**config.mk**
```make
export PLATFORM = asap7
export DESIGN_NAME = jk_cmd_seq_flat
export DESIGN_NICKNAME = d
export VERILOG_FILES = /design/src/rtl/jk_cmd_seq_if.sv /design/src/rtl/jk_cmd_seq.sv /design/src/flat_wrapper.sv
export SDC_FILE = /design/constraint.sdc
export NUM_CORES = 1
export LEC_CHECK = 0
export BUFFER_PORTS_ARGS = -buffer_cell BUFx3_ASAP7_75t_R
export CORE_MARGIN = 3
export CORE_UTILIZATION = 47
export CORNER = BC
export DETAILED_ROUTE_END_ITERATION = 6
export GPL_ROUTABILITY_DRIVEN = 0
export PLACE_DENSITY = 0.74
export SLEW_MARGIN = 20
export SYNTH_ARGS = -nofsm -noshare
export SYNTH_HDL_FRONTEND = slang
export SYNTH_SLANG_ARGS = --single-unit
```
**constraint.sdc**
```tcl
# times in ps, capacitances in fF
create_clock -name clk -period 239 [get_ports clk]
set_input_delay 23.9 -clock clk [delete_from_list [all_inputs] [get_ports clk]]
set_output_delay 23.9 -clock clk [all_outputs]
set_load 0.5 [all_outputs]
```
**src/rtl/jk_cmd_seq_if.sv**
```systemverilog
// rtl/jk_cmd_seq_if.sv - command handshake bundle for the jkff command sequencer
interface jk_cmd_seq_if #(
    parameter int LEN_W = 8
) ();
    logic             cmd_valid;
    logic             cmd_ready;
    logic [1:0]       cmd_op;
    logic [LEN_W-1:0] cmd_len;

    modport master (output cmd_valid, output cmd_op, output cmd_len, input cmd_ready);
    modport slave  (input cmd_valid, input cmd_op, input cmd_len, output cmd_ready);
endinterface

```
**src/rtl/jk_cmd_seq.sv**
```systemverilog
// rtl/jk_cmd_seq.sv - queued j/k command player with a flip-flop reference check
module jk_cmd_seq #(
    parameter int DEPTH = 4,
    parameter int LEN_W = 8
) (
    input  logic        clk,
    input  logic        rst,
    jk_cmd_seq_if.slave cmd,
    input  logic        q,
    output logic        j,
    output logic        k,
    output logic        exp_q,
    output logic        busy,
    output logic        done,
    output logic        err
);
    localparam int AW = (DEPTH > 1) ? $clog2(DEPTH) : 1;

    typedef enum logic [1:0] {IDLE, DRIVE, CHECK} state_t;

    state_t           state, state_nx;
    logic [1:0]       mem_op  [DEPTH];
    logic [LEN_W-1:0] mem_len [DEPTH];
    logic [AW-1:0]    wr_ptr, rd_ptr;
    logic [AW:0]      count;
    logic [1:0]       op;
    logic [LEN_W-1:0] cnt;
    logic             exp_known;
    logic             full, push, pop;
    logic             j_nx, k_nx, done_nx;

    assign full          = (count == (AW+1)'(DEPTH));
    assign cmd.cmd_ready = !full;
    assign push          = cmd.cmd_valid && !full;
    assign busy          = (state != IDLE) || (count != '0);

    always_ff @(posedge clk) begin
        if (rst) state <= IDLE;
        else     state <= state_nx;
    end

    // j/k/done are registered from the next state so they line up with DRIVE/CHECK
    always_comb begin
        state_nx = state;
        pop      = 1'b0;
        j_nx     = 1'b0;
        k_nx     = 1'b0;
        done_nx  = 1'b0;
        case (state)
            IDLE: begin
                if (count != '0) begin
                    pop          = 1'b1;
                    state_nx     = DRIVE;
                    {j_nx, k_nx} = mem_op[rd_ptr];
                end
            end
            DRIVE: begin
                if (cnt == LEN_W'(1)) begin
                    state_nx = CHECK;
                    done_nx  = 1'b1;
                end else begin
                    {j_nx, k_nx} = op;
                end
            end
            CHECK:   state_nx = IDLE;
            default: state_nx = IDLE;
        endcase
    end

    always_ff @(posedge clk) begin
        if (rst) begin
            wr_ptr    <= '0;
            rd_ptr    <= '0;
            count     <= '0;
            op        <= 2'b00;
            cnt       <= '0;
            j         <= 1'b0;
            k         <= 1'b0;
            done      <= 1'b0;
            exp_q     <= 1'b0;
            exp_known <= 1'b0;
            err       <= 1'b0;
        end else begin
            j    <= j_nx;
            k    <= k_nx;
            done <= done_nx;
            if (push) begin
                mem_op[wr_ptr]  <= cmd.cmd_op;
                mem_len[wr_ptr] <= cmd.cmd_len;
                wr_ptr          <= wr_ptr + 1'b1;
            end
            if (pop) begin
                op     <= mem_op[rd_ptr];
                cnt    <= (mem_len[rd_ptr] == '0) ? LEN_W'(1) : mem_len[rd_ptr];
                rd_ptr <= rd_ptr + 1'b1;
            end
            case ({push, pop})
                2'b10:   count <= count + 1'b1;
                2'b01:   count <= count - 1'b1;
                default: ;
            endcase
            // reference flip-flop advances on the same edges the jkff samples j/k
            if (state == DRIVE) begin
                cnt <= cnt - 1'b1;
                case (op)
                    2'b01: begin exp_q <= 1'b0; exp_known <= 1'b1; end
                    2'b10: begin exp_q <= 1'b1; exp_known <= 1'b1; end
                    2'b11: exp_q <= ~exp_q;
                    default: ;
                endcase
            end
            if (state == CHECK && exp_known && (q != exp_q))
                err <= 1'b1;
        end
    end
endmodule

```
**src/flat_wrapper.sv**
```systemverilog
// flat-port wrapper written by rule: the top's interface ports become plain ports
module jk_cmd_seq_flat 
#(
    parameter int DEPTH = 4,
    parameter int LEN_W = 8
)
  (clk, rst, q, j, k, exp_q, busy, done, err, cmd_cmd_valid, cmd_cmd_op, cmd_cmd_len, cmd_cmd_ready);
  jk_cmd_seq_if #(.LEN_W(LEN_W)) cmd_i ();
  input  logic clk;
  input  logic rst;
  input  logic q;
  output logic j;
  output logic k;
  output logic exp_q;
  output logic busy;
  output logic done;
  output logic err;
  input wire logic [$bits(cmd_i.cmd_valid)-1:0] cmd_cmd_valid;
  input wire logic [$bits(cmd_i.cmd_op)-1:0] cmd_cmd_op;
  input wire logic [$bits(cmd_i.cmd_len)-1:0] cmd_cmd_len;
  output wire logic [$bits(cmd_i.cmd_ready)-1:0] cmd_cmd_ready;
  assign cmd_i.cmd_valid = cmd_cmd_valid;
  assign cmd_i.cmd_op = cmd_cmd_op;
  assign cmd_i.cmd_len = cmd_cmd_len;
  assign cmd_cmd_ready = cmd_i.cmd_ready;
  jk_cmd_seq #(.DEPTH(DEPTH), .LEN_W(LEN_W)) u_core (.clk(clk), .rst(rst), .cmd(cmd_i), .q(q), .j(j), .k(k), .exp_q(exp_q), .busy(busy), .done(done), .err(err));
endmodule
```
**asap7_excerpts/config.mk**
```make
# Some lines of asap7/config.mk
# A value set with ?= is a default, which the design's own settings replace.
export DONT_USE_CELLS          = *x1p*_ASAP7* *xp*_ASAP7*
export DONT_USE_CELLS          += SDF* ICG*
export PLACE_DENSITY ?= 0.60
export MIN_ROUTING_LAYER       ?= M2
export MIN_CLK_ROUTING_LAYER   ?= M4
export MAX_ROUTING_LAYER       ?= M7
```
**asap7_excerpts/tech.lef**
```lef
# Some lines of asap7/lef/asap7_tech_1x_201209.lef
LAYER M1
  TYPE ROUTING ;
  DIRECTION VERTICAL ;
  PITCH 0.036 ;
  WIDTH 0.018 ;
END M1
LAYER M2
  TYPE ROUTING ;
  DIRECTION HORIZONTAL ;
  WIDTH 0.018 ;
  PITCH 0.045 0.036 ;
END M2
LAYER M3
  TYPE ROUTING ;
  DIRECTION VERTICAL ;
  PITCH 0.036 ;
  WIDTH 0.018 ;
END M3
LAYER M4
  TYPE ROUTING ;
  DIRECTION HORIZONTAL ;
  PITCH 0.048 ;
  WIDTH 0.024 ;
END M4
LAYER M5
  TYPE ROUTING ;
  DIRECTION VERTICAL ;
  PITCH 0.048 ;
  WIDTH 0.024 ;
END M5
LAYER M6
  TYPE ROUTING ;
  DIRECTION HORIZONTAL ;
  PITCH 0.064 ;
  WIDTH 0.032 ;
END M6
LAYER M7
  TYPE ROUTING ;
  DIRECTION VERTICAL ;
  PITCH 0.064 ;
  WIDTH 0.032 ;
  TYPE ROUTING ;
  DIRECTION VERTICAL ;
END M7
# Some lines of asap7/lef/asap7sc7p5t_28_R_1x_220121a.lef
SITE asap7sc7p5t
  CLASS CORE ;
  SIZE 0.054 BY 0.270 ;
END asap7sc7p5t
```
**asap7_excerpts/setRC.tcl**
```tcl
# Some lines of asap7/setRC.tcl
# Resistance in kohm and capacitance in fF, per um of wire. Final timing uses extracted values instead.
set_layer_rc -layer M2 -resistance 4.62311E-02 -capacitance 1.84542E-01
set_layer_rc -layer M3 -resistance 3.63251E-02 -capacitance 1.53955E-01
set_layer_rc -layer M4 -resistance 2.03083E-02 -capacitance 1.89434E-01
set_layer_rc -layer M5 -resistance 1.93005E-02 -capacitance 1.71593E-01
set_layer_rc -layer M6 -resistance 1.18619E-02 -capacitance 1.76146E-01
set_layer_rc -layer M7 -resistance 1.25311E-02 -capacitance 1.47030E-01
set_wire_rc -signal -resistance 3.23151E-02 -capacitance 1.73323E-01
set_wire_rc -clock -resistance 5.13971E-02 -capacitance 1.44549E-01
```
**asap7_excerpts/cells.lib**
```liberty
/* An excerpt, not the whole library; the values are those that the flow read. Cells: for some kinds
   of gate, the type with the most total area after synthesis (run 1). It also covers part of the
   worst setup path after layout (run 1). Some of that path's arcs have their delay table, with only
   the index points near the path's slews and loads. Further tables are examples, with their first
   few index points only. All files have the units and conditions of the first. Other cells,
   attributes and tables are omitted. */
/* asap7/lib/NLDM/asap7sc7p5t_AO_RVT_FF_nldm_211120.lib.gz */
library (asap7sc7p5t_AO_RVT_FF_nldm_211120) {
  delay_model : table_lookup;
  capacitive_load_unit (1,ff);
  leakage_power_unit : "1pW";
  time_unit : "1ps";
  voltage_unit : "1V";
  nom_temperature : 0;
  nom_voltage : 0.77;
  operating_conditions (PVT_0P77V_0C) {
    process : 1;
    temperature : 0;
    voltage : 0.77;
  }
  cell (AO21x1_ASAP7_75t_R) {
    area : 0.08748;
    leakage_power () {
      value : 82.0151;
    }
    pin (Y) {
      direction : output;
      function : "(A1 * A2) + (B)";
    }
    pin (A1) {
      direction : input;
      capacitance : 0.620008;
    }
    pin (A2) {
      direction : input;
      capacitance : 0.634173;
    }
    pin (B) {
      direction : input;
      capacitance : 0.634463;
    }
  }
}
/* asap7/lib/NLDM/asap7sc7p5t_OA_RVT_FF_nldm_211120.lib.gz */
library (asap7sc7p5t_OA_RVT_FF_nldm_211120) {
  cell (OA21x2_ASAP7_75t_R) {
    area : 0.10206;
    leakage_power () {
      value : 118.393;
    }
    pin (Y) {
      direction : output;
      function : "(A1 * B) + (A2 * B)";
    }
    pin (A1) {
      direction : input;
      capacitance : 0.618357;
    }
    pin (A2) {
      direction : input;
      capacitance : 0.64849;
    }
    pin (B) {
      direction : input;
      capacitance : 0.636321;
    }
  }
}
/* asap7/lib/NLDM/asap7sc7p5t_SIMPLE_RVT_FF_nldm_211120.lib.gz */
library (asap7sc7p5t_SIMPLE_RVT_FF_nldm_250407) {
  lu_table_template (delay_template_7x7) {
    variable_1 : input_net_transition;
    variable_2 : total_output_net_capacitance;
  }
  cell (AND3x1_ASAP7_75t_R) {
    area : 0.08748;
    pin (Y) {
      direction : output;
      function : "(A * B * C)";
      timing () {
        related_pin : "A";
        timing_sense : positive_unate;
        timing_type : combinational;
        cell_rise (delay_template_7x7) {
          index_1 ("20, 40, 80");
          index_2 ("2.88, 5.76");
          values ( \
            "26.9087, 34.9106", \
            "30.4629, 38.6268", \
            "35.2763, 43.4149" \
          );
        }
      }
    }
    pin (A) {
      direction : input;
      capacitance : 0.653322;
    }
    pin (B) {
      direction : input;
      capacitance : 0.612447;
    }
    pin (C) {
      direction : input;
      capacitance : 0.645417;
    }
  }
  cell (NAND2x1_ASAP7_75t_R) {
    area : 0.08748;
    cell_leakage_power : 73.0228;
    leakage_power () {
      value : 73.0228;
    }
    pin (Y) {
      direction : output;
      function : "(!A) + (!B)";
    }
    pin (A) {
      direction : input;
      capacitance : 1.07898;
    }
    pin (B) {
      direction : input;
      capacitance : 1.08055;
    }
  }
  cell (NOR2x1_ASAP7_75t_R) {
    area : 0.08748;
    cell_leakage_power : 45.8729;
    leakage_power () {
      value : 45.8729;
    }
    pin (Y) {
      direction : output;
      function : "(!A * !B)";
      timing () {
        related_pin : "B";
        timing_sense : negative_unate;
        timing_type : combinational;
        cell_fall (delay_template_7x7) {
          index_1 ("10, 20, 40");
          index_2 ("5.76, 11.52");
          values ( \
            "19.3799, 32.7821", \
            "22.5113, 35.9617", \
            "28.5541, 42.3803" \
          );
        }
      }
    }
    pin (A) {
      direction : input;
      capacitance : 1.08944;
    }
    pin (B) {
      direction : input;
      capacitance : 1.10419;
    }
  }
  cell (XNOR2x2_ASAP7_75t_R) {
    area : 0.16038;
    pin (Y) {
      direction : output;
      function : "(A * B) + (!A * !B)";
      timing () {
        related_pin : "B";
        timing_sense : non_unate;
        timing_type : combinational;
        cell_rise (delay_template_7x7) {
          index_1 ("40, 80");
          index_2 ("1.44, 2.88");
          values ( \
            "27.984, 30.251", \
            "33.1852, 35.4639" \
          );
        }
      }
    }
    pin (A) {
      direction : input;
      capacitance : 1.08224;
    }
    pin (B) {
      direction : input;
      capacitance : 1.01434;
    }
  }
}
/* asap7/lib/NLDM/asap7sc7p5t_SEQ_RVT_FF_nldm_220123.lib */
library (asap7sc7p5t_SEQ_RVT_FF_nldm_220123) {
  lu_table_template (delay_template_7x7) {
    variable_1 : input_net_transition;
    variable_2 : total_output_net_capacitance;
  }
  power_lut_template (passive_power_template_7x1) {
    variable_1 : input_transition_time;
  }
  cell (DFFHQNx1_ASAP7_75t_R) {
    area : 0.2916;
    leakage_power () {
      value : 150.698;
    }
    pin (QN) {
      direction : output;
      function : "IQN";
      timing () {
        related_pin : "CLK";
        timing_sense : non_unate;
        timing_type : rising_edge;
        cell_rise (delay_template_7x7) {
          index_1 ("20, 40, 80");
          index_2 ("5.76, 11.52, 23.04");
          values ( \
            "55.7888, 71.7458, 102.15", \
            "59.4977, 75.4545, 105.863", \
            "64.3239, 80.2705, 110.691" \
          );
        }
      }
    }
    pin (CLK) {
      direction : input;
      capacitance : 0.52201;
      internal_power () {
        when : "(!D * !QN)";
        fall_power (passive_power_template_7x1) {
          index_1 ("5, 10, 20");
          values ( \
            "0.729938, 0.724046, 0.718802" \
          );
        }
      }
    }
    pin (D) {
      direction : input;
      capacitance : 0.62135;
    }
    ff (IQN,IQNN) {
      clocked_on : "CLK";
      next_state : "!D";
    }
  }
}
```
Word-level counts from Yosys, hierarchy flattened
Memories as Yosys holds them, arrays and structs flattened. A register that Yosys moved wholly into a read port is not among the register bits.
Index checks and enable logic that the tools add are counted.

word-level totals
  output and inout port bits = 7
  RAM bits = 40
  word-level logic and storage cells = 74
  memories kept = 2
  input bits = 14
  bits in registers = 25

operators by class
  bitwise gates (word level) = 2
  add/subtract/negate cells = 5
  eq/ne operators = 12
  reduce and logical (&&, ||, !) cells = 17
  muxes and demuxes = 24

memories
  name            words  bits a word  rd ports  clocked after Yosys merged registers in  wr ports  RTL line          source
  u_core.mem_len  4      8            1         1                                        1         jk_cmd_seq.sv:23  logic [LEN_W-1:0] mem_len [DEPTH];
  u_core.mem_op   4      2            1         1                                        1         jk_cmd_seq.sv:22  logic [1:0] mem_op [DEPTH];

operator list
  kind                 number
  $mux 8               3
  $mux 2               6
  $mux 1               10
  $eq 2x2->1 const B   4
  $eq 8x1->1 const B   1
  $logic_not 8->1      1
  $sub 8x1->8 const B  1
  $eq 2x1->1 const B   3
  $pmux 3 s2           1
  $reduce_and 2->1     3
  $reduce_bool 2->1    3
  $reduce_bool 3->1    2
  $add 2x1->2 const B  2
  $ne 2x1->1 const B   2
  $pmux 1 s2           2
  $pmux 2 s2           1
  $reduce_or 2->1      2
  $add 3x1->3 const B  1
  $eq 3x3->1 const B   1
  $logic_and 1x1->1    3
  $pmux 1 s3           1
  $sub 3x1->3 const B  1
  $logic_not 2->1      1
  $not 1->1            2
  3 further kinds      3

Logic depth before layout (Yosys ltp)
Gate-level depths: netlist (run 1).

  word-level depth = 6
  gate-level depth with buffers = 7
  depth with buffers taken out = 5

Worst setup path after synthesis (run 1)
OpenSTA, ideal clock, no wires.

  kind = reg2reg
  start = reg with a tool-made name
  end = reg u_core.cnt[0]
  stages on the path, launching flop included = 8
  slack = 64.2 ps
  path buffers = 2
  arrival time = 160.7 ps
  library setup time = 14.1 ps
  path through = DFFHQNx1 > BUFx6f > BUFx12f > NAND2x1 > OA211x2 > OR4x1 > OR4x1 > OAI22x1

RTL lines
  what                    RTL line           source
  end signal: assignment  jk_cmd_seq.sv:94   cnt <= (mem_len[rd_ptr] == '0) ? LEN_W'(1) : mem_len[rd_ptr];
  end signal: assignment  jk_cmd_seq.sv:104  cnt <= cnt - 1'b1;
  end: declaration        jk_cmd_seq.sv:27   logic [LEN_W-1:0] cnt;

Final worst setup path (run 1)
  start = reg u_core.count[1]
  end = reg u_core.count[0]

on the way
  word-level cells in the longest chain between the ends = 5
  elaborated cells on any way between the ends = 10
  those cells by class = eq/ne: 3; mux: 3; reduce/logical: 4

ends and longest elaborated chain
  what                                             RTL line                            source
  start: declaration                               jk_cmd_seq.sv:25                    logic [AW:0] count;
  start signal: assignment                         jk_cmd_seq.sv:98                    2'b10: count <= count + 1'b1;
  start signal: assignment                         jk_cmd_seq.sv:99                    2'b01: count <= count - 1'b1;
  $reduce_bool 3->1 or $eq 3x3->1 (tied branches)  jk_cmd_seq.sv:51, jk_cmd_seq.sv:32
  $mux 1 or $logic_not 1->1 (tied branches)        jk_cmd_seq.sv:51, jk_cmd_seq.sv:34
  $mux 1 or $logic_and 1x1->1 (tied branches)      jk_cmd_seq.sv:49, jk_cmd_seq.sv:34
  $eq 2x1->1 or $eq 2x2->1 (tied branches)         jk_cmd_seq.sv:97                    case ({push, pop})
  $pmux 3 s2 or $reduce_bool 2->1 (tied branches)  --

Several ways; a longest one is shown, not always the timed one.
A chain may end at the register's enable or synchronous reset.

Cells and area after synthesis (run 1), for the excerpt's cell types
instances and area
  cell                           number  total area (µm²)
  DFFHQNx1                       67      19.537
  OA21x2                         51      5.205
  NAND2x1                        51      4.461
  AO21x1                         23      2.012
  NOR2x1                         21      1.837
  AND3x1                         10      0.875
  XNOR2x2                        3       0.481
  types not in the excerpt (21)  126     11.504
  all cells                      352     45.912

Worst setup path after layout (run 1), arc by arc
Loads are pin plus wire capacitance. Wire resistance can move a delay away from a plain table lookup.

launch
  kind = reg2reg
  clock arrival at the launching flip-flop = 45.9 ps

arcs
  cell      timing arc  transitions   input wire delay (ps)  input transition (ps)  load capacitance (fF)  cell delay (ps)  output arrival (ps)
  DFFHQNx1  CLK to QN   rise to rise  0.0                    26.0                   6.85                   59.7             105.6
  AND3x1    A to Y      rise to rise  0.3                    49.6                   4.74                   36.6             142.4
  NOR2x1    B to Y      rise to fall  0.6                    34.1                   9.01                   33.8             176.8
  XNOR2x2   B to Y      fall to rise  0.8                    53.7                   1.77                   30.2             207.9
  XNOR2x1   B to Y      rise to rise  0.1                    11.0                   0.66                   15.3             223.3
  AND2x2    B to Y      rise to rise  0.0                    14.2                   0.71                   15.9             239.2

at the end point
  arrival time = 239.3 ps
  data required time = 280.2 ps
  slack = 40.9 ps

==> results.txt, run 1 <==
- Relative to the synthesized area, the layout overhead comes to 12.61%.
- Average instance area after synthesis: 0.1304 um^2
- Standard cell core area: 92.87 um^2
* GR Util M3: 6.896%
- Port bufs: 20
- Post-synth top area share: 42.55%
- Setup violation total in the final timing report: 0
* Post-DR wirelength/cell: 1.662 um
* Hold endpoint: u_core.mem_len[1][3]
- Cells with a size suffix above 1 make up 39.03% of the layout.
* DR vias: 3003
- The worst hold path belongs to the class input port to flip-flop.
- Synth Instances: 352
- Dominant register cell in the synthesized netlist: DFFHQNx1_ASAP7_75t_R
- Final hold violations: 0
* Number of max-slew violations in the final report: 0
* Worst setup path start: u_core.count[1]
- CTS-repair resized insts: 0
- M2 usage: 8.685%
- Timing analysis after detailed placement gives a worst setup slack of 39.04 ps.
- When the netlist entered floorplanning its net count stood at 366.
- The tool flagged a number of max-cap violations equal to 0.
- Fraction of synthesis flops using an asynchronous set or reset pin: 0%
- The worst hold path begins at cmd_cmd_len[3].
- Counting the buffers created by CTS gives 9.
* Initial DRC count: 85
- Clock-pin slew was measured on the worst setup and hold paths at 26 ps.
- In this run the static leakage power is 32.85 nW.
* Length in cells of the worst reg-to-reg path: 5
- CTS saw 67 sinks.
- The first global-routing pass estimated 1.263 mm of wire.
* Number of global-route vias before repair: 2719
- The total overflow left after global routing is 0.
- The die covers 252.3 um^2.
- Register cell area after layout: 19.54 um^2
- The tree is rooted in a BUFx2_ASAP7_75t_R.
- Cell depth of the worst hold path: 3
* Top cells by area, synth: DFFHQNx1_ASAP7_75t_R (43%), OA21x2_ASAP7_75t_R (11%), NAND2x1_ASAP7_75t_R (9.7%), AO21x1_ASAP7_75t_R (4.4%), OA211x2_ASAP7_75t_R (4.3%)
- Insertion delay of the later-clocked pin in the worst-skew pair: 47 ps
- Dividing the final minimum period by the clock period gives 82.87%.
* Number of cell rows: 35
- Required time of the critical path: 280 ps
- The biggest area contributor in the post-synthesis netlist is DFFHQNx1_ASAP7_75t_R.
- Global routing used 1.948% of the available M4 tracks.
- Dividing the detail-routed via count by the number of cells gives 6.500.
- The detail route stage leaves a number of antenna-violating nets equal to 0.
- Pre-Repair DR Iteration Count: 3
- The routed design could run at a clock period as short as 198.1 ps.
* Core utilization of the finished layout: 55.67%
- The wire-length estimate of the detail-placed layout is 545.6 um.
- Power per standard cell area: 37010 nW/um^2
* Final clock skew: 4.272 ps
- Horiz. Die Dim: 15.88 um
* Top fanout value on the critical path: 11
* Total Wirelength: 768 um
* Number of register bits inferred by synthesis: 67
- # H-tree levels: 3
* Vertical die dimension: 15.88 um
- Setup repair after global routing missed its margin: no
- IR analysis of the VDD net gives a maximum drop of 9.803 mV.
- Worst slew margin relative to its limit: 81.20%
* Number of antenna cells inserted: 0
* Crit path arrival time: 239 ps
- For this run, the top clock speed supported by timing is 5049 MHz.
- The layer flagged by global routing as most heavily used is M2.
- Critical path start-end classification: flip-flop to flip-flop
* Number of warning messages in the yosys log: 1
* Number of top-level pins: 21
* Run status: finished, final reports clean
* DRC violations left: 0
- In the final layout, the multi-input gates occupy 23.18 um^2.
- Setup total negative slack: 0 ps
* Sequential fraction of the synthesis area: 42.55%
- Once the floorplan was initialized, standard cells occupied 49.43% of the core.
- Global routing used 3.804% of the available tracks across all layers.
- After synthesis the cells add up to 45.91 um^2.
* Endpoint of the most critical register-to-register path: u_core.count[0]
- Register-to-register setup slack: 41 ps
- Maximum number of pins on one net before global-route repair: 36
* Maximum root-to-sink buffer count: 2
- Yosys cell types: 28
- Fill cells in the final layout number 482.
* Slew @ Worst Pin: 60.15 ps
* Setup slack after layout: 40.94 ps
* Cell with the most instances after synthesis: DFFHQNx1_ASAP7_75t_R
- The worst setup path is captured at a flip-flop.
* RR Startpoint: u_core.count[1]
- Top cells by count, synth: DFFHQNx1_ASAP7_75t_R (67), NAND2x1_ASAP7_75t_R (51), OA21x2_ASAP7_75t_R (51), INVx1_ASAP7_75t_R (30), AO21x1_ASAP7_75t_R (23)
- TritonCTS built the clock tree.
- Final hold slack: 2.057 ps
- Number of nets in the layout: 401
- Type of element launching the critical path: flip-flop
placed cells by master, fill, tap and decap left out, drive strengths merged:
master and n:
DFFHQN 67, BUF 57, NAND2 52, OA21 51, INV 33, AO21 23
NOR2 21, OA211 17, AND3 10, AND2 9, OR2 8, OR4 7
AND4 6, OAI21 6, OR3 6, AOI21 6, XNOR2 4, XOR2 3
AO32 3, AND5 1, OA222 1, OAI22 1
power by group:
group / internal [W] / switching, W / total, W
clock: 0.000181 / 0.000166 / 0.000347
combinational: 0.000449 / 0.000361 / 0.000810
sequential: 0.000642 / 0.000114 / 0.000756
cells by family after synthesis:
kind of cell,count (synthesis),synth area share [%]
xor+xnor,7,2.477
compound gates,108,24.55
buf+inv,50,6.955
flops,67,42.55
simple gates,120,23.47
timing repair:
| item | 4_1_cts | 5_1_grt |
|---|---|---|
| setup buffers | 0 | 0 |
| hold buffers | 13 | 3 |
| hold endpoints to repair | 45 | 7 |
how the worst max path moves through the flow:
stage                     cells past startpoint  slack [ps]               to
final                                         5          41  u_core.count[0]
after global routing                          5          36  u_core.count[0]
after CTS                                     5          42  u_core.count[0]
after detailed placement                      5          39  u_core.count[0]
after global placement                        5          44  u_core.count[0]
after floorplan                               7          64    u_core.cnt[0]
flip-flops by register name (all words and copies together), names as in the netlist, named ones only:
| signal | flops |
|---|---|
| u_core.cnt | 8 |
| u_core.count | 3 |
| u_core.done | 1 |
| u_core.err | 1 |
| u_core.exp_known | 1 |
| u_core.exp_q | 1 |
| u_core.j | 1 |
| u_core.k | 1 |
| u_core.mem_len | 32 |
| u_core.mem_op | 8 |
| u_core.op | 2 |
| u_core.rd_ptr | 2 |
| u_core.state | 2 |
| u_core.wr_ptr | 2 |
per-layer routing:
layer,up-vias,routed length [um]
M1,1258,-
M2,1596,327
M3,135,344
M4,14,76
M5,0,20
M6,0,0
M7,-,0
area by class of cell:
class,count,share of cell area (%)
Clock buffer,13,3.243
Sequential cell,67,37.79
Timing Repair Buffer,44,7.107
Clock inverter,3,0.5358
Inverter,30,2.538
Tap cell,70,3.948
Multi-Input combinational cell,235,44.84
worst max-delay path, stage by stage, from the launching register on:
cell and delay [ps]:
DFFHQNx1_ASAP7_75t_R 60, AND3x1_ASAP7_75t_R 37, NOR2x1_ASAP7_75t_R 34, XNOR2x2_ASAP7_75t_R 30, XNOR2x1_ASAP7_75t_R 15, AND2x2_ASAP7_75t_R 16
stage by stage:
stage               power (W)  instances  cell area, um^2
global placement     0.001567        430            48.58
floorplan            0.001503        352            45.91
finish               0.001914        462            51.70
CTS                  0.001913        459            51.48
global route         0.001974        462            51.70
detailed placement   0.001575        430            48.58
Note: power is estimated with default switching activity, not from simulation.
==> inputs of run 2 (changes only) <==
--- a/config.mk
+++ b/config.mk
@@ -5,13 +5,14 @@
 export SDC_FILE = /design/constraint.sdc
 export NUM_CORES = 1
 export LEC_CHECK = 0
+export ABC_AREA = 1
 export BUFFER_PORTS_ARGS = -buffer_cell BUFx3_ASAP7_75t_R
 export CORE_MARGIN = 3
 export CORE_UTILIZATION = 47
 export CORNER = BC
 export DETAILED_ROUTE_END_ITERATION = 6
 export GPL_ROUTABILITY_DRIVEN = 0
-export PLACE_DENSITY = 0.74
+export PLACE_DENSITY = 0.76
 export SLEW_MARGIN = 20
 export SYNTH_ARGS = -nofsm -noshare
 export SYNTH_HDL_FRONTEND = slang
==> constraint.sdc (replaced) <==
# times in ps, capacitances in fF
create_clock -name clk -period 180 [get_ports clk]
set_input_delay 18 -clock clk [delete_from_list [all_inputs] [get_ports clk]]
set_output_delay 18 -clock clk [all_outputs]
set_load 0.5 [all_outputs]
==> results.txt, run 2 <==
- Static timing analysis puts the maximum clock frequency at 5732 MHz.
- Setup slack after layout: 5.539 ps
- For this configuration, the core starts out at a cell density of 49.48%.
- After detailed routing, the average wire length per cell comes to 1.712 um.
- Entering global routing, the biggest net connects 20 pins.
* Setup repair after global routing missed its margin: yes
* Clock Sink Count: 67
* Number of warning messages in the yosys log: 1
- Type of element capturing the critical path: flip-flop
- The total area inside the core boundary comes to 103.6 um^2.
- Across the VDD grid, the largest voltage drop is 18.52 mV.
- After detailed routing, the number of vias per cell comes to 6.182.
- # H-tree levels: 3
* Most common cell after layout, fill and taps aside: DFFHQNx1_ASAP7_75t_R
* Post-synth top area share: 38.12%
- Between clock sinks in the finished design, the worst skew comes to 4.389 ps.
* Clock tree root buffer cell: BUFx2_ASAP7_75t_R
- Layout overhead on the synthesized area: 18.29%
- After layout, the worst path uses 96.92% of the clock period.
- DRC violations left: 0
- Hold timing on the final database bottoms out at a slack of 3.887 ps.
- Largest registers: u_core.mem_len: 32 flops, u_core.cnt: 8 flops, u_core.mem_op: 8 flops
- Number of buffers and inverters on the critical path: 1
- Vertical die dimension: 16.44 um
- Summed over all layers, the global routing overflow is 0.
* Number of antenna cells inserted: 0
- Flip-flop count of the largest register, all copies and words added: 32
- In this run the count of I/O pins placed on the die edge is 21.
- Fraction of layout cells with a size suffix above 1: 37.21%
- First-pass GRT wire length: 1.520 mm
* Number of max-slew violations in the final report: 0
- The count of nets left with antenna violations once routing finished came out at 0.
* Top cells by count, synth: DFFHQNx1_ASAP7_75t_R (67), NAND2x1_ASAP7_75t_R (54), INVx1_ASAP7_75t_R (48), NOR2x1_ASAP7_75t_R (46), OA21x2_ASAP7_75t_R (42)
- Number of nets in the layout: 491
* Register containing the most flip-flops in the final layout: u_core.mem_len
- The number of hold-slack violations in the final timing report is 0.
* Top fanout value on the critical path: 10
- Dominant register cell in the synthesized netlist: DFFHQNx1_ASAP7_75t_R
- Area leader, netlist: DFFHQNx1_ASAP7_75t_R
- Average instance area after synthesis: 0.1272 um^2
* Slew @ Worst Pin: 60.32 ps
- Fraction of synthesis flops using an asynchronous set or reset pin: 0%
- TritonCTS built the clock tree.
* Power per standard cell area: 45840 nW/um^2
* Post-synthesis cell area: 51.25 um^2
* Longest individual stage delay on the worst path: 46 ps
- The first detailed-routing pass took 3 iterations.
- Critical path start-end classification: flip-flop to flip-flop
- Non-Filler Cell Area, Final: 60.62 um^2
- The slowest stage of the critical path belongs to the cell DFFHQNx1_ASAP7_75t_R.
* Number of inserted filler cells in the final layout: 537
- Counting distinct cell types in the post-synthesis netlist gives 27.
- Initial DRC count: 60
- Total Wirelength: 950 um
- Synth Instances: 403
* Sequential fraction of the synthesis area: 38.12%
- Area enclosed by the die boundary: 270.3 um^2
* Highest-count cells in the layout ignoring fill and taps: DFFHQNx1_ASAP7_75t_R (67), NAND2x1_ASAP7_75t_R (53), INVx1_ASAP7_75t_R (48), BUFx3_ASAP7_75t_R (48), NOR2x1_ASAP7_75t_R (46)
* Worst-path clk slew: 27 ps
- Worst setup slack after placement: -4.609 ps
* Maxcap violations: 0
- After synthesis the netlist holds a flip-flop and latch count of 67.
- Largest delay contributor family on the critical path: simple AND/OR/NAND/NOR gates
- Top cells by area, synth: DFFHQNx1_ASAP7_75t_R (38%), NAND2x1_ASAP7_75t_R (9.2%), OA21x2_ASAP7_75t_R (8.4%), NOR2x1_ASAP7_75t_R (7.9%), NAND2x2_ASAP7_75t_R (7.1%)
* Cell with the most instances after synthesis: DFFHQNx1_ASAP7_75t_R
* Overall Global Routing Usage: 4.359%
* Number of global-route vias before repair: 3232
* Required time of the critical path: 219 ps
- Port bufs: 20
* DR vias: 3431
- Net count of the mapped netlist: 417
* Kind of path behind the tightest hold check: input port to flip-flop
* Setup violation total in the final timing report: 0
* Most numerous cell on the critical path: NAND2x2_ASAP7_75t_R
* Insertion delay of the later-clocked pin in the worst-skew pair: 47 ps
- Counting along the longest clock path gives a buffer depth of 2.
* Post-layout min period: 174.5 ps
- Type of element launching the critical path: flip-flop
- Number of clock buffers inserted by TritonCTS: 9
- Crit path arrival time: 213 ps
* Number of cell rows: 37
- Critical Path, Cell by Cell: NAND2x2 -> BUFx3 -> OA21x2 -> NAND2x2 -> OR4x1 -> NAND2x2
- Total half-perimeter wirelength after legalization and detailed placement: 680.2 um
* Worst slew margin relative to its limit: 81.15%
- Horiz. Die Dim: 16.44 um
- Run status: finished, final reports clean
- Summing all placed instances gives a cell area of 55.94 um^2.
- The analysis attributes to cell leakage a power of 39.33 nW.
==> run 2: repair_timing <==
| item | in CTS | in global routing |
|---|---|---|
| setup endpoints to repair | 21 | 30 |
| cloned | 1 | 1 |
| setup buffers | 1 | 8 |
| resized for setup | 2 | 4 |
| endpoints found under the hold margin | 48 | 1 |
| pin swaps | 2 | 4 |
| hold buffers | 23 | 1 |
==> run 2: path summary, 6_finish.rpt <==
kind                                     startpoint              endpoint  slack (ps)  cells after the start
worst min register to register  u_core.mem_op[3][0]   u_core.mem_op[3][0]          45                      2
worst max-delay path                u_core.count[1]  u_core.mem_len[0][6]           6                      6
worst min-delay path                 cmd_cmd_len[1]  u_core.mem_len[0][1]           4                      5
worst max register to register      u_core.count[1]  u_core.mem_len[0][6]           6                      6
==> run 2: cells by family after synthesis <==
kind of cell / count (synthesis) / synth area share, %
AND/OR/NAND/NOR: 156 / 30.73
AO/OA/AOI/OAI: 106 / 21.96
flip-flops: 67 / 38.12
buffers and inverters: 69 / 7.624
XOR/XNOR: 5 / 1.565
==> run 2: layout make-up <==
type,instances,area [um^2],area share (%)
Clock buffer,13,1.516,2.501
Multi-Input combinational cell,268,28.02,46.22
Sequential cell,67,19.54,32.23
Tap cell,74,2.158,3.559
Timing Repair Buffer,78,6.794,11.21
Clock inverter,2,0.1750,0.2886
Inverter,53,2.420,3.992
==> run 2: power breakdown <==
group          total (W)  internal [W]  switching [W]
Clock           0.000413      0.000205       0.000208
Combinational    0.00139      0.000629       0.000760
Sequential      0.000977      0.000850       0.000127
Total            0.00278       0.00168        0.00109
==> run 2: stage by stage <==
step,setup TNS [ps],cells,total power [W],util [%]
finish,0,555,0.002779,58.53
CTS,0,545,0.002751,57.55
global placement,-26.55,505,0.002330,54.01
floorplan,0,403,0.002138,-
detailed placement,-76.99,505,0.002342,54.01
global route,-1.468,555,0.002876,58.53
==> run 2: routing by layer <==
metal / vias to the layer above / GRT usage (%) / routed length [um]
M1: 1445 / - / -
M2: 1844 / 8.874 / 363
M3: 123 / 8.654 / 475
M4: 19 / 2.101 / 75
M5: 0 / 1.600 / 35
M6: 0 / 0 / 0
M7: - / 0 / 0
==> run 2: worst min-delay path, stage by stage <==
cell	delay [ps]
BUFx2_ASAP7_75t_R	11
BUFx3_ASAP7_75t_R	12
INVx1_ASAP7_75t_R	5
OR4x1_ASAP7_75t_R	14
NAND2x2_ASAP7_75t_R	6
==> inputs of run 3 (changes only) <==
--- a/config.mk
+++ b/config.mk
@@ -13,6 +13,7 @@
 export DETAILED_ROUTE_END_ITERATION = 6
 export GPL_ROUTABILITY_DRIVEN = 0
 export PLACE_DENSITY = 0.76
+export SETUP_SLACK_MARGIN = 40.0
 export SLEW_MARGIN = 20
 export SYNTH_ARGS = -nofsm -noshare
 export SYNTH_HDL_FRONTEND = slang
==> results.txt, run 3 (same netlist as run 2, synthesis figures left out) <==
* Largest delay contributor family on the critical path: simple AND/OR/NAND/NOR gates
- Across the routed clock network, the largest skew measured is 4.365 ps.
* Critical path start-end classification: flip-flop to flip-flop
- The sequential cells in the finished layout cover a total of 19.57 um^2.
- CTS placed an instance of BUFx2_ASAP7_75t_R at the clock tree root.
- Setup repair after global routing missed its margin: yes
- After detailed routing, the average wire length per cell comes to 1.795 um.
* Setup slack after layout: -0.7225 ps
* Worst-path clk slew: 28 ps
* Largest registers: u_core.mem_len: 32 flops, u_core.cnt: 8 flops, u_core.mem_op: 8 flops
- For this run, design rule violations remaining after detail routing come to 0.
* Count of placed standard cells including taps: 507
- Number of buffers and inverters on the critical path: 3
* Maximum number of pins on one net before global-route repair: 13
- Once the floorplan was initialized, standard cells occupied 49.48% of the core.
* HP Start: cmd_cmd_valid
* Worst setup path start: u_core.count[2]
- Counting along the longest clock path gives a buffer depth of 2.
* Run status: finished with violations
- The repair_antennas step left the layout with diodes totalling 0.
* Number of top-level pins: 21
* DR vias: 3604
- Worst slew margin relative to its limit: 78.23%
* Layout overhead on the synthesized area: 28.42%
- The worst register-to-register path begins at u_core.count[2].
- After global routing the overflow that remains totals 0.
* Insertion delay of the later-clocked pin in the worst-skew pair: 49 ps
- Number of cell rows: 37
- At the end of the flow the core is filled with cells to 63.54%.
- The clock tree synthesis step divided the H-tree into 3 levels.
- Hold timing on the final database bottoms out at a slack of 3.238 ps.
- The slowest stage of the critical path is the DFFHQNx1_ASAP7_75t_R cell.
- Port bufs: 20
* Horiz. Die Dim: 16.44 um
* Longest individual stage delay on the worst path: 50 ps
* Highest-count cells in the layout ignoring fill and taps: DFFHQNx1_ASAP7_75t_R (65), BUFx3_ASAP7_75t_R (51), INVx1_ASAP7_75t_R (46)
- IR analysis of the VDD net gives a maximum drop of 16.71 mV.
* First-pass GRT wire length: 1.651 mm
- Power per standard cell area: 47740 nW/um^2
- The register with the most flip-flops in the layout has 32 of them.
- Total half-perimeter wirelength after legalization and detailed placement: 670.8 um
- The cell that appears most often on the critical path is NAND2x2_ASAP7_75t_R.
- The die covers 270.3 um^2.
- Number of nets in the layout: 515
- Number of inserted filler cells in the final layout: 511
- Part of the total power dissipated in the clock network: 14.7%
- In the final layout, the share of cells above drive strength 1 is 45.65%.
- Setup violations remaining at the end of the flow were counted as 4.
- Static power due to leakage: 45.71 nW
- The count of nets left with antenna violations once routing finished came out at 0.
* Clock Sink Count: 67
* Area of the multi-input gates: 29.55 um^2
* CTS tree: done
- Cell internal power was estimated by the tool at 0.001919 W.
* Total Wirelength: 1.041 mm
* Standard cell core area: 103.6 um^2
- Detail-routed via count per cell: 6.214
* Violations in the final reports: setup timing
- The worst setup path is captured at a flip-flop.
* Kind of path behind the tightest hold check: input port to flip-flop
* Most common cell after layout, fill and taps aside: DFFHQNx1_ASAP7_75t_R
- The tool flagged a number of max-cap violations equal to 0.
- The first TritonRoute pass finished after 2 iterations.
- Number of max-slew violations in the final report: 0
* Switch share: 38.92%
- Type of element launching the critical path: flip-flop
* Required time of the critical path: 221 ps
- Sequential cells burn 31.6% of the power.
- The via count of the first global-routing pass is 3471.
- Counting I/O delays and the setup requirement, the final critical path takes 180.7 ps.
- Register containing the most flip-flops in the final layout: u_core.mem_len
- In the global route stage, overall resource usage came out at 4.774%.
* Slew @ Worst Pin: 69.66 ps
* Initial DRC count: 62
- Critical Path, Cell by Cell: INVx2 -> BUFx3 -> NAND2x2 -> NAND2x2 -> NOR2x2 -> NAND2x2 -> BUFx6f -> NAND2x1 -> OA21x2
- Number of clock buffers inserted by TritonCTS: 9
* Final hold violations: 0
* Tcrit/Tclk final: 100.4%
- Timing analysis after detailed placement gives a worst setup slack of -3.570 ps.
* Part of the power in combinational logic: 53.7%
* Net Sw Power: 0.001223 W
- Highest achievable clock rate: 5533 MHz
- For the worst setup path, the data arrival time is 222 ps.
* Non-filler instance count after layout: 580
- Vertical die dimension: 16.44 um
- The worst register-to-register path has a setup slack of -0.7 ps.
- In this run the worst path has a maximum fanout of 6.
[run 3: changes by cell type in the layout (fill, tap and decap cells not counted), sizes merged]
cell / before / now
BUF: 91 / 114
INV: 55 / 57
[run 3: power by group through the flow]
| stage | Sequential (W) | Clock (W) | Combinational, W |
|---|---|---|---|
| after global placement | 0.00100 | 0 | 0.00133 |
| after floorplan | 0.000999 | 0 | 0.00116 |
| after detailed placement | 0.00100 | 0 | 0.00134 |
| final | 0.000991 | 0.000463 | 0.00169 |
| after global routing | 0.00100 | 0.000482 | 0.00176 |
| after CTS | 0.000980 | 0.000464 | 0.00155 |
[run 3: per-stage QoR]
step / TNS, ps / total power [W] / cell area [um^2]
detailed placement: -26.74 / 0.002346 / 56.32
global placement: -6.075 / 0.002332 / 56.32
floorplan: 0 / 0.002158 / 51.55
CTS: 0 / 0.002998 / 63.48
finish: -1.502 / 0.003142 / 65.81
global route: -47.90 / 0.003240 / 65.81
[run 3: area by class of cell]
class                   instances  area share, %
repair buffers                101          15.06
flip-flops and latches         67          29.73
inverters                      53          3.943
clock inverters                 3         0.4431
clock buffers                  13          2.481
well taps                      74          3.279
repair inverters                1         0.1551
multi-input cells             268          44.90
[run 3: tightest hold or removal path, cell delays in order]
cell	delay, ps
BUFx3_ASAP7_75t_R	11
NAND2x2_ASAP7_75t_R	7
NOR2x2_ASAP7_75t_R	11
INVx1_ASAP7_75t_R	7
AND3x1_ASAP7_75t_R	11
[run 3: worst paths after layout]
check             depth (start not counted)              endpoint
setup reg to reg                          9  u_core.mem_len[3][7]
setup / recovery                          9  u_core.mem_len[3][7]
hold / removal                            5      u_core.wr_ptr[0]
hold reg to reg                           2   u_core.mem_op[1][1]
[run 3: what timing repair did]
| item | in CTS | in global routing |
|---|---|---|
| endpoints found under the setup margin | 65 | 67 |
| pin swaps | 20 | 28 |
| setup buffers | 16 | 5 |
| cloned | 8 | 0 |
| resized for setup | 44 | 28 |
| endpoints found under the hold margin | 47 | 5 |
| hold buffers | 23 | 5 |
[run 3: per-layer routing]
| metal | part of all wire, % | up-vias | wire length, um | track usage [%] |
|---|---|---|---|---|
| M7 | 0 | - | 0 | 0 |
| M6 | 0 | 0 | 0 | 0 |
| M5 | 2.8 | 0 | 29 | 1.363 |
| M4 | 8.4 | 22 | 87 | 1.955 |
| M3 | 53 | 162 | 549 | 10.17 |
| M2 | 36 | 1927 | 374 | 9.559 |
| M1 | - | 1493 | - | - |
